`src/rtl/dfp_uvector_scanner.sv`:
```
// Reads one uaddr/ucontrol frame over the DFP readback bus by pulsing the four strobes in turn.
// Define DFP_SCAN_CHANGE_EN to build the frame-change flag; otherwise changed is tied low.
module dfp_uvector_scanner #(
   parameter int unsigned SETTLE = 2,
   parameter int unsigned GAP    = 1
) (
   input  logic        clk2,
   input  logic        nreset,
   input  logic        nrsthold,
   input  logic        start,
   input  logic        continuous,
   input  logic [7:0]  fpd,
   output logic        nfpua0,
   output logic        nfpuc0,
   output logic        nfpuc1,
   output logic        nfpuc2,
   output logic        busy,
   output logic        done,
   output logic        valid,
   output logic [7:0]  uaddr_lo,
   output logic [23:0] ucontrol,
   output logic        changed
);

   localparam int unsigned MaxCnt = (SETTLE > GAP) ? SETTLE : GAP;
   localparam int unsigned CntW   = (MaxCnt > 1) ? $clog2(MaxCnt) : 1;
   localparam logic [CntW-1:0] SettleLast = CntW'(SETTLE - 1);
   localparam logic [CntW-1:0] GapLast    = CntW'(GAP - 1);

   typedef enum logic [1:0] {StIdle, StAssert, StGap, StDone} state_e;

   state_e          state_q, state_d;
   logic [1:0]      idx_q, idx_d;
   logic [CntW-1:0] cnt_q, cnt_d;
   logic            capture;
   logic            commit;
   logic [3:0]      strb_q, strb_d;
   logic [7:0]      shadow_q [4];
   logic            valid_q;
   logic [7:0]      uaddr_q;
   logic [23:0]     ucontrol_q;

   always_comb begin
      state_d = state_q;
      idx_d   = idx_q;
      cnt_d   = cnt_q;
      capture = 1'b0;
      if (state_q != StIdle && !nrsthold) begin
         state_d = StIdle;
         idx_d   = '0;
         cnt_d   = '0;
      end else begin
         unique case (state_q)
            StIdle: begin
               if (start && nrsthold) begin
                  state_d = StAssert;
                  idx_d   = '0;
                  cnt_d   = '0;
               end
            end
            StAssert: begin
               if (cnt_q == SettleLast) begin
                  capture = 1'b1;
                  state_d = StGap;
                  cnt_d   = '0;
               end else begin
                  cnt_d = cnt_q + CntW'(1);
               end
            end
            StGap: begin
               if (cnt_q == GapLast) begin
                  cnt_d = '0;
                  if (idx_q == 2'd3) begin
                     state_d = StDone;
                  end else begin
                     state_d = StAssert;
                     idx_d   = idx_q + 2'd1;
                  end
               end else begin
                  cnt_d = cnt_q + CntW'(1);
               end
            end
            StDone: begin
               cnt_d   = '0;
               idx_d   = '0;
               state_d = (continuous || start) ? StAssert : StIdle;
            end
            default: state_d = StIdle;
         endcase
      end
   end

   // Only a full, unaborted frame reaches DONE, so entry into DONE is the commit point.
   assign commit = (state_q == StGap) && (state_d == StDone);

   always_comb begin
      strb_d = 4'hF;
      if (state_d == StAssert) begin
         strb_d[idx_d] = 1'b0;
      end
   end

   always_ff @(posedge clk2 or negedge nreset) begin
      if (!nreset) begin
         state_q    <= StIdle;
         idx_q      <= '0;
         cnt_q      <= '0;
         strb_q     <= 4'hF;
         valid_q    <= 1'b0;
         uaddr_q    <= '0;
         ucontrol_q <= '0;
      end else begin
         state_q <= state_d;
         idx_q   <= idx_d;
         cnt_q   <= cnt_d;
         strb_q  <= strb_d;
         if (commit) begin
            valid_q    <= 1'b1;
            uaddr_q    <= shadow_q[0];
            ucontrol_q <= {shadow_q[3], shadow_q[2], shadow_q[1]};
         end
      end
   end

   always_ff @(posedge clk2 or negedge nreset) begin
      if (!nreset) begin
         for (int i = 0; i < 4; i++) begin
            shadow_q[i] <= '0;
         end
      end else if (capture) begin
         shadow_q[idx_q] <= fpd;
      end
   end

`ifdef DFP_SCAN_CHANGE_EN
   logic changed_q;

   always_ff @(posedge clk2 or negedge nreset) begin
      if (!nreset) begin
         changed_q <= 1'b0;
      end else if (commit) begin
         changed_q <= !valid_q ||
                      ({shadow_q[3], shadow_q[2], shadow_q[1], shadow_q[0]} !=
                       {ucontrol_q, uaddr_q});
      end
   end

   assign changed = changed_q && (state_q == StDone);
`else
   assign changed = 1'b0;
`endif

   assign nfpua0   = strb_q[0];
   assign nfpuc0   = strb_q[1];
   assign nfpuc1   = strb_q[2];
   assign nfpuc2   = strb_q[3];
   assign busy     = (state_q != StIdle);
   assign done     = (state_q == StDone);
   assign valid    = valid_q;
   assign uaddr_lo = uaddr_q;
   assign ucontrol = ucontrol_q;

endmodule

```
`config.mk`:
```
export PLATFORM = ihp-sg13g2
export DESIGN_NAME = dfp_uvector_scanner
export DESIGN_NICKNAME = d
export VERILOG_FILES = /design/src/rtl/dfp_uvector_scanner.sv
export SDC_FILE = /design/constraint.sdc
export NUM_CORES = 1
export LEC_CHECK = 0
export BUFFER_PORTS_ARGS = -buffer_cell sg13g2_buf_4
export CORE_ASPECT_RATIO = 1.75
export CORE_MARGIN = 20
export CORE_UTILIZATION = 50
export CTS_CLUSTER_DIAMETER = 30
export CTS_CLUSTER_SIZE = 5
export DETAILED_ROUTE_END_ITERATION = 10
export PLACE_DENSITY = 0.79
export SYNTH_ARGS = -nofsm -noshare
export SYNTH_HDL_FRONTEND = slang
export SYNTH_SLANG_ARGS = --single-unit
```
`constraint.sdc`:
```
create_clock -name clk2 -period 1.45 [get_ports clk2]
set_clock_uncertainty 0.15 [all_clocks]
set_input_delay 0.0725 -clock clk2 [delete_from_list [all_inputs] [get_ports clk2]]
set_output_delay 0.0725 -clock clk2 [all_outputs]
set_load 0.02 [all_outputs]
```
==> results of run 1 <==
-- cell usage in the layout, fill, tap and decap left out --
cell / netlist / layout
nor2_1: 6 / 6
dfrbpq_1: 74 / 74
buf_2: 0 / 6
mux2_1: 61 / 61
a21oi_1: 3 / 3
o21ai_1: 2 / 2
nand2b_1: 1 / 1
or2_1: 2 / 2
buf_4: 0 / 55
a21o_1: 2 / 2
nor3_1: 6 / 6
buf_8: 4 / 18
nand2_2: 1 / 1
nand3b_1: 1 / 1
nand3_1: 4 / 4
and3_1: 1 / 1
inv_1: 12 / 18
buf_1: 1 / 17
a22oi_1: 1 / 1
nand2_1: 3 / 3
dlygate4sd3_1: 0 / 12
nor2b_1: 6 / 6
mux2_2: 3 / 3
a221oi_1: 2 / 2
tielo: 1 / 1
nor3_2: 2 / 2
and4_1: 1 / 1
nor2_2: 2 / 2
and2_1: 3 / 3
-- routing by layer --
layer / vias to the layer above / share of wire / GRT usage
Metal1: 998 / - / -
Metal2: 865 / 0.61 / 0.182
Metal3: 29 / 0.37 / 0.0795
Metal4: 0 / 0.017 / 0
Metal5: - / 0 / 0
-- layout make-up --
class	count	share of cell area
sequential	74	0.520
multi-input combinational	113	0.236
timing repair buffer	91	0.173
clock buffer	17	0.0562
inverter	12	0.00937
clock inverter	6	0.00468
tie	1	0.00104
-- timing repair --
item                      in CTS  in global routing
hold endpoints to repair      51                  0
hold buffers                  12                  0
setup buffers                  0                  0
-- logic make-up (layout without fill, tap and decap cells) --
logic type / count (synthesis) / count (layout) / share of synthesized area
buffers and inverters: 20 / 126 / 0.0543
multiplexers: 64 / 64 / 0.209
AO/OA/AOI/OAI: 10 / 10 / 0.0198
other: 1 / 1 / 0.00130
AND/OR/NAND/NOR: 39 / 39 / 0.0663
flip-flops: 74 / 74 / 0.649
-- power groups by stage --
stage	registers (mW)	clock network [mW]	logic (mW)
final	2.99	1.37	0.241
after global placement	3.01	0	0.209
after floorplan	3.01	0	0.129
after CTS	2.99	1.40	0.243
after detailed placement	3.02	0	0.216
after global routing	3.00	1.47	0.261
-- path summary, 6_finish.rpt --
path | slack [ps] | endpoint | depth (start not counted)
max | 100 | ucontrol[1] | 6
min | 130 | ucontrol[11] | 6
max reg2reg | 100 | ucontrol[1] | 6
min reg2reg | 160 | uaddr_lo[1] | 1
max in group asynchronous | 530 | strb_q[0] | 4
min in group asynchronous | 180 | shadow_q[2] | 2
-- sequential cells by signal (all words and copies together) (netlist names) --
signal	flops
uaddr_lo	8
cnt_q	1
strb_q	4
idx_q	2
ucontrol	24
state_q	2
shadow_q	32
valid	1
-- per-stage QoR --
| stage | setup WS [ps] | hold slack (ps) | util | power, mW |
|---|---|---|---|---|
| 5_1_grt | 39.0 | 125 | 0.643 | 4.72 |
| 2_1_floorplan | 143 | 19.5 | - | 3.13 |
| 4_1_cts | 97.4 | 107 | 0.643 | 4.63 |
| 3_3_place_gp | 134 | 130 | 0.586 | 3.22 |
| 3_5_place_dp | 109 | 130 | 0.586 | 3.23 |
| 6_report | 98.2 | 127 | 0.643 | 4.60 |
-- critical path: cells and delay by family, from the launching register on --
kind | cells | cell delay, ps
flip-flops | 1 | 190
AO/OA/AOI/OAI | 1 | 160
buffers and inverters | 2 | 280
multiplexers | 1 | 170
AND/OR/NAND/NOR | 2 | 280
==> results.cfg, run 1 <==
[placement]
portBuffers = 51
placed_area_mm2 = 0.00635
dp_hpwl_um = 6770
gp_congestion = 0.491
dp.cells = 279

[critical_path]
worstPathArrival_ps = 1410
cpMaxStageDelayCell = and4_1
crit_path_max_incr_delay_ps = 200
crit_fanout = 8
crit_path_start = state_q[0]
crit_chain = nor2b_1 -> a221oi_1 -> and4_1 -> buf_2 -> buf_8 -> mux2_2
crit_type = reg -> reg
end_kind = register
start_kind = register
rr_startpoint = state_q[0]
cp.required_ps = 1510

[power_and_ir_drop]
p_clk_frac = 0.298
p_comb_frac = 0.053
power_switching_share = 0.147
power_frac_seq = 0.650
power_density_mw_per_mm2 = 659
internal_power_mw = 3.92
p_leak_nw = 301
p_sw_mw = 0.676
ir_worst_vdd_v = 0.00461

[drt]
wl_metal2_um = 5500
dr_wl_metal3_um = 3380
via_count = 1892
ant_nets = 0
drt-initial-drc-count = 107
dr_wl_metal4_um = 155
firstDrtPassIters = 4
wl_per_cell_um = 28.8
viasPerCell = 6.03
drc = 0
drt-total-wl_um = 9040

[floorplanning]
die_area_mm2 = 0.0216
fp.dieH_um = 180
tap-cell-count = 0
ioPinCount = 53
start_util = 0.515
rows = 36
die_w_um = 120
fp.coreArea_mm2 = 0.0108

[sta]
slew_headroom = 0.907
worstMarginPinSlew_ps = 234
rsz0062_at_grt = false
finalSetupViolations = 0
finalCritPeriodShare = 0.932
drv_fanout = 1
slew_viol_final = 0
finalCriticalPeriod_ps = 1350
finalHoldViolCount = 0
tns_ps = 0
fmax_mhz = 740

[finish]
fin_area_mm2 = 0.00697
syn_to_final_growth_pct = 24.9
fin_nets = 323
insertedDiodeCount = 0
multiInputGateArea_mm2 = 0.00165
regArea_mm2 = 0.00363
drive_gt1_frac = 0.277
stdcell_count = 314
nFillCells = 494

[synth]
postSynthAreaPerCell_um2 = 26.8
synth-seq-cells = 74
yosysSeqAreaShare = 0.649
ys_types = 27
synthDominantCellAreaShare = 0.649
netlist_area_mm2 = 0.00558
yosys-top-cells-count = dfrbpq_1, mux2_1, inv_1
syn-instance-count = 208
synth_nets = 221
yosys_warnings = 1
yosys-top-cells-area = dfrbpq_1, mux2_1, buf_16
synth_area_leader_cell = dfrbpq_1
yosys.cell_count.top_type = dfrbpq_1
synthFlopType = dfrbpq_1

[grt]
grt_pass1_wl_um = 13900
grt_max_degree = 17
grt-ovfl-total = 0
grtUsageTotal = 0.0620
antenna_found_initial = 0
grt_pass1_vias = 2024

[outcome]
violations = fanout limit
outcome = finished with violations

[clock_network]
clkLatencyLatePin_ps = 330
cts_buffers = 17
clockBufferDepth = 2
cts-root-buf = buf_4
cts_resized = 0
htreeDepth = 4
cts.sinks = 74
clkSlewWorstSetupHoldPaths_ps = 30
cts_tree = built

[job]
cap_violations = 0

[worst_hold_path]
hp-class = in -> reg
worstHoldStart = continuous
(Power assumes the default switching activity.)
==> run 2, diff against run 1 <==
- CORE_ASPECT_RATIO: 1.75 -> unset
- CTS_CLUSTER_DIAMETER: 30 -> 60
==> run 2 against run 1 <==
  * The flow still finishes with violations (fanout limit)
  * Non-clock buffer count increased by 2
  * Sequential share of layout area decreased by 0.16 points
  * Worst setup slack improved by 7.8 ps
  * Combinational power increased by 3%
  * Final cell count increased by 0.64%
  * Count of clock-buffer cells in the layout unchanged
  * Global-route usage decreased by 0.11 points
  * Sequential cell count unchanged
  * Sequential power about the same
  * Clock power about the same
  * Critical path depth unchanged
==> results.cfg, run 2 (synthesized netlist as in run 1, its figures left out) <==
[outcome]
outcome = finished with violations
violations = fanout limit

[drt]
wl_per_cell_um = 27.8
viasPerCell = 5.84
highest_layer = Metal5
drc = 0
drt-total-wl_um = 8770
dr_wl_metal3_um = 3970
wl_metal2_um = 4610
ant_nets = 0
firstDrtPassIters = 4
drt-initial-drc-count = 98
dr_wl_metal4_um = 182
via_count = 1847

[floorplanning]
fp.dieH_um = 146
ioPinCount = 53
fp.coreArea_mm2 = 0.0107
tap-cell-count = 0
die_area_mm2 = 0.0212
rows = 27
start_util = 0.520
die_w_um = 146

[grt]
grt_pass1_vias = 2090
grt_pass1_wl_um = 14200
grt_max_degree = 17
grtUsageTotal = 0.0609
antenna_found_initial = 0
grt-ovfl-total = 0

[critical_path]
cpMaxStageDelayCell = dlygate4sd3_1
worst-path-buf-inv = 2
end_kind = register
crit_path_start = state_q[0]
worstPathArrival_ps = 1400
path_common_cell = nor2_1
rr_startpoint = state_q[0]
crit_type = reg -> reg
start_kind = register
worst_path_dominant_cell_family = buffers and inverters
crit_path_max_incr_delay_ps = 390
cp.required_ps = 1500
crit_chain = buf_2 -> and2_1 -> nor3_1 -> nor2_1 -> dlygate4sd3_1 -> nor2_1
crit_fanout = 7

[sta]
finalSetupViolations = 0
finalCritPeriodShare = 0.927
whs_ps = 123
slew_headroom = 0.910
fmax_mhz = 744
slew_viol_final = 0
finalCriticalPeriod_ps = 1340
tns_ps = 0
setup_slack_ps = 106
rsz0062_at_grt = false
worstMarginPinSlew_ps = 224
drv_fanout = 1
finalHoldViolCount = 0

[clock_network]
cts_tree = built
clockBufferDepth = 2
cts-root-buf = buf_4
htreeDepth = 4
cts.sinks = 74
cts_buffers = 17
clkSlewWorstSetupHoldPaths_ps = 30
clkLatencyLatePin_ps = 330

[finish]
fin_nets = 325
largest-register = shadow_q
insertedDiodeCount = 0
nFillCells = 473
post-route-util = 0.652
stdcell_count = 316
syn_to_final_growth_pct = 25.3
largest_reg_flops = 32
final_common_cell = dfrbpq_1
final_cell_mix = dfrbpq_1, mux2_1, buf_4
fin_area_mm2 = 0.00700
drive_gt1_frac = 0.278

[power_and_ir_drop]
p_leak_nw = 292
p_total_mw = 4.60
power_density_mw_per_mm2 = 657
ir_worst_vdd_v = 0.00388

[placement]
dp.cells = 281
gp_congestion = 0.508
portBuffers = 51
dp_slack_ps = 117
placed_area_mm2 = 0.00637
dp_hpwl_um = 6760

[worst_hold_path]
hp-class = in -> reg
worstHoldStart = continuous

[job]
cap_violations = 0
run 2: cell count changes in the layout (fill, tap and decap cells not counted), sizes merged:
| cell | delta |
|---|---|
| buf | +2 |
run 2: worst reg2reg max path: cells and delay by family, from the launching register on:
family / cells / stage delay (ps)
buffers and inverters: 2 / 500
flip-flops: 1 / 190
AND/OR/NAND/NOR: 4 / 370
run 2: repair_timing:
item,CTS,global route
endpoints found under the setup margin,0,1
setup buffers,0,0
hold buffers,12,0
resized for setup,0,2
hold endpoints to repair,51,0
run 2: report_power, final:
| group | internal [mW] | total [mW] | switching [mW] |
|---|---|---|---|
| registers | 2.94 | 3.00 | 0.0528 |
| logic | 0.136 | 0.248 | 0.112 |
| clock network | 0.841 | 1.35 | 0.512 |
run 2: final timing paths:
kind | to | slack, ps | cells past startpoint
min in group asynchronous | shadow_q[12] | 180 | 2
hold / removal | strb_q[2] | 120 | 6
setup / recovery | state_q[0] | 110 | 6
setup reg to reg | state_q[0] | 110 | 6
max in group asynchronous | shadow_q[5] | 540 | 4
hold reg to reg | cnt_q | 150 | 1
run 2: final cells by class:
type	instances	area, µm²	share of cell area
clock buffers	17	392	0.0560
flip-flops and latches	74	3630	0.518
multi-input cells	113	1650	0.235
clock inverters	6	32.7	0.00467
repair buffers	93	1230	0.175
tie cells	1	7.26	0.00104
inverters	12	65.3	0.00934
run 2: layer usage:
metal / GRT usage / vias up
Metal5: 0 / -
Metal3: 0.0975 / 32
Metal2: 0.153 / 819
Metal1: - / 994
Metal4: 0 / 2
==> run 3, diff against run 2 <==
- CORE_UTILIZATION: 50 -> 40
- PLACE_DENSITY: 0.79 -> 0.66
==> run 3 against run 2 <==
  * Wire length is 3.6% lower
  * First-iteration DRC count fell by 41%
  * Critical path depth unchanged
  * Final cell count shrank 0.32%
  * Worst hold slack better by 14 ps
  * Register-to-register slack got worse by 30 ps
  * Design area rose by 0.36%
  * Critical path type unchanged
  * Largest cell class unchanged
  * Maximum frequency down 2.3%
  * Count of clock-buffer cells in the layout unchanged
  * Largest power group unchanged
  * The run still ends with fanout limit unresolved
  * Global-route usage fell by 1.2 points
==> results.cfg, run 3 (synthesized netlist as in run 1, its figures left out) <==
[outcome]
outcome = finished with violations
violations = fanout limit

[worst_hold_path]
hp-class = in -> reg
holdPathStages = 6

[sta]
worstMarginPinSlew_ps = 213
fmax_mhz = 727
finalCriticalPeriod_ps = 1380
drv_fanout = 1
slew_viol_final = 0
whs_ps = 137
finalCritPeriodShare = 0.949
slew_headroom = 0.915
finalHoldViolCount = 0
finalSetupViolations = 0

[grt]
grt_max_degree = 17
grt-ovfl-total = 0
grt_pass1_vias = 2001
antenna_found_initial = 0
grt_pass1_wl_um = 13100
grtUsageTotal = 0.0488

[finish]
fin_area_mm2 = 0.00702
largest-register = shadow_q
fin_nets = 324
largest_reg_flops = 32
drive_gt1_frac = 0.286
post-route-util = 0.527
syn_to_final_growth_pct = 25.8
nFillCells = 686
insertedDiodeCount = 0
final_common_cell = dfrbpq_1
final_cell_mix = dfrbpq_1, mux2_1, buf_4, buf_8, inv_1

[critical_path]
cp.required_ps = 1510
crit_type = reg -> reg
end_kind = register
worstPathArrival_ps = 1440
start_kind = register
crit_fanout = 8
r2r_cells = 6

[clock_network]
cts_buffers = 17
cts.sinks = 74
cts-root-buf = buf_4
clockBufferDepth = 2
cts_tree = built
htreeDepth = 4
clkSlewWorstSetupHoldPaths_ps = 30
clkLatencyLatePin_ps = 330

[drt]
drc = 0
highest_layer = Metal4
via_count = 1753
dr_wl_metal4_um = 28
ant_nets = 0
viasPerCell = 5.57
drt-total-wl_um = 8450
drt-initial-drc-count = 58
firstDrtPassIters = 4
wl_per_cell_um = 26.8
wl_metal2_um = 4290
dr_wl_metal3_um = 4140

[floorplanning]
die_area_mm2 = 0.0250
rows = 30
fp.coreArea_mm2 = 0.0133
fp.dieH_um = 158
start_util = 0.419
tap-cell-count = 0
die_w_um = 158
ioPinCount = 53

[power_and_ir_drop]
ir_worst_vdd_v = 0.00724
p_leak_nw = 453
p_total_mw = 4.59
power_density_mw_per_mm2 = 653

[placement]
portBuffers = 51
placed_area_mm2 = 0.00636
gp_congestion = 0.498
dp_hpwl_um = 6350

[job]
cap_violations = 0
==> run 3: changes by cell type in the layout (fill, tap and decap cells not counted), sizes merged <==
| cell | before | now |
|---|---|---|
| buf | 98 | 97 |
==> run 3: worst max-delay path, cell delays in order (launching register included) <==
cell	delay (ps)
dfrbpq_2	210
inv_1	70
a221oi_1	200
and4_1	230
buf_8	110
buf_4	120
mux2_1	160
==> run 3: per-layer routing <==
layer | global-route usage | vias up
Metal4 | 0 | 0
Metal1 | - | 994
Metal3 | 0.0855 | 10
Metal5 | 0 | -
Metal2 | 0.112 | 749
==> run 3: path summary, 6_finish.rpt <==
path                             from           end  slack, ps
max                        state_q[0]   uaddr_lo[5]         70
min                        continuous   ucontrol[8]        140
max reg2reg                state_q[0]   uaddr_lo[5]         70
min reg2reg                     valid         valid        170
max in group asynchronous      nreset  ucontrol[19]        540
min in group asynchronous      nreset    state_q[0]        170
==> run 3: power breakdown <==
group / switching, mW / internal [mW]
logic: 0.0997 / 0.135
registers: 0.0452 / 2.94
clock network: 0.519 / 0.842
==> run 3: final cells by class <==
cell class	instances	area, µm²	area share
timing repair buffer	92	1250	0.178
sequential	74	3630	0.517
clock buffer	17	392	0.0558
tie	1	7.26	0.00103
multi-input combinational	113	1650	0.235
inverter	12	65.3	0.00930
clock inverter	6	32.7	0.00465
==> run 3: metrics by stage <==
step	std cells	setup TNS [ps]	setup WS, ps
4_1_cts	314	0	32.5
6_report	315	0	74.2
3_3_place_gp	279	0	99.0
3_5_place_dp	279	0	44.2
2_1_floorplan	208	0	143
5_1_grt	315	-4.49	-4.49
==> run 3: timing repair <==
item,in CTS,in global routing
endpoints found under the setup margin,0,28
setup buffers,0,1
hold buffers,12,0
resized for setup,0,6
hold endpoints to repair,54,0
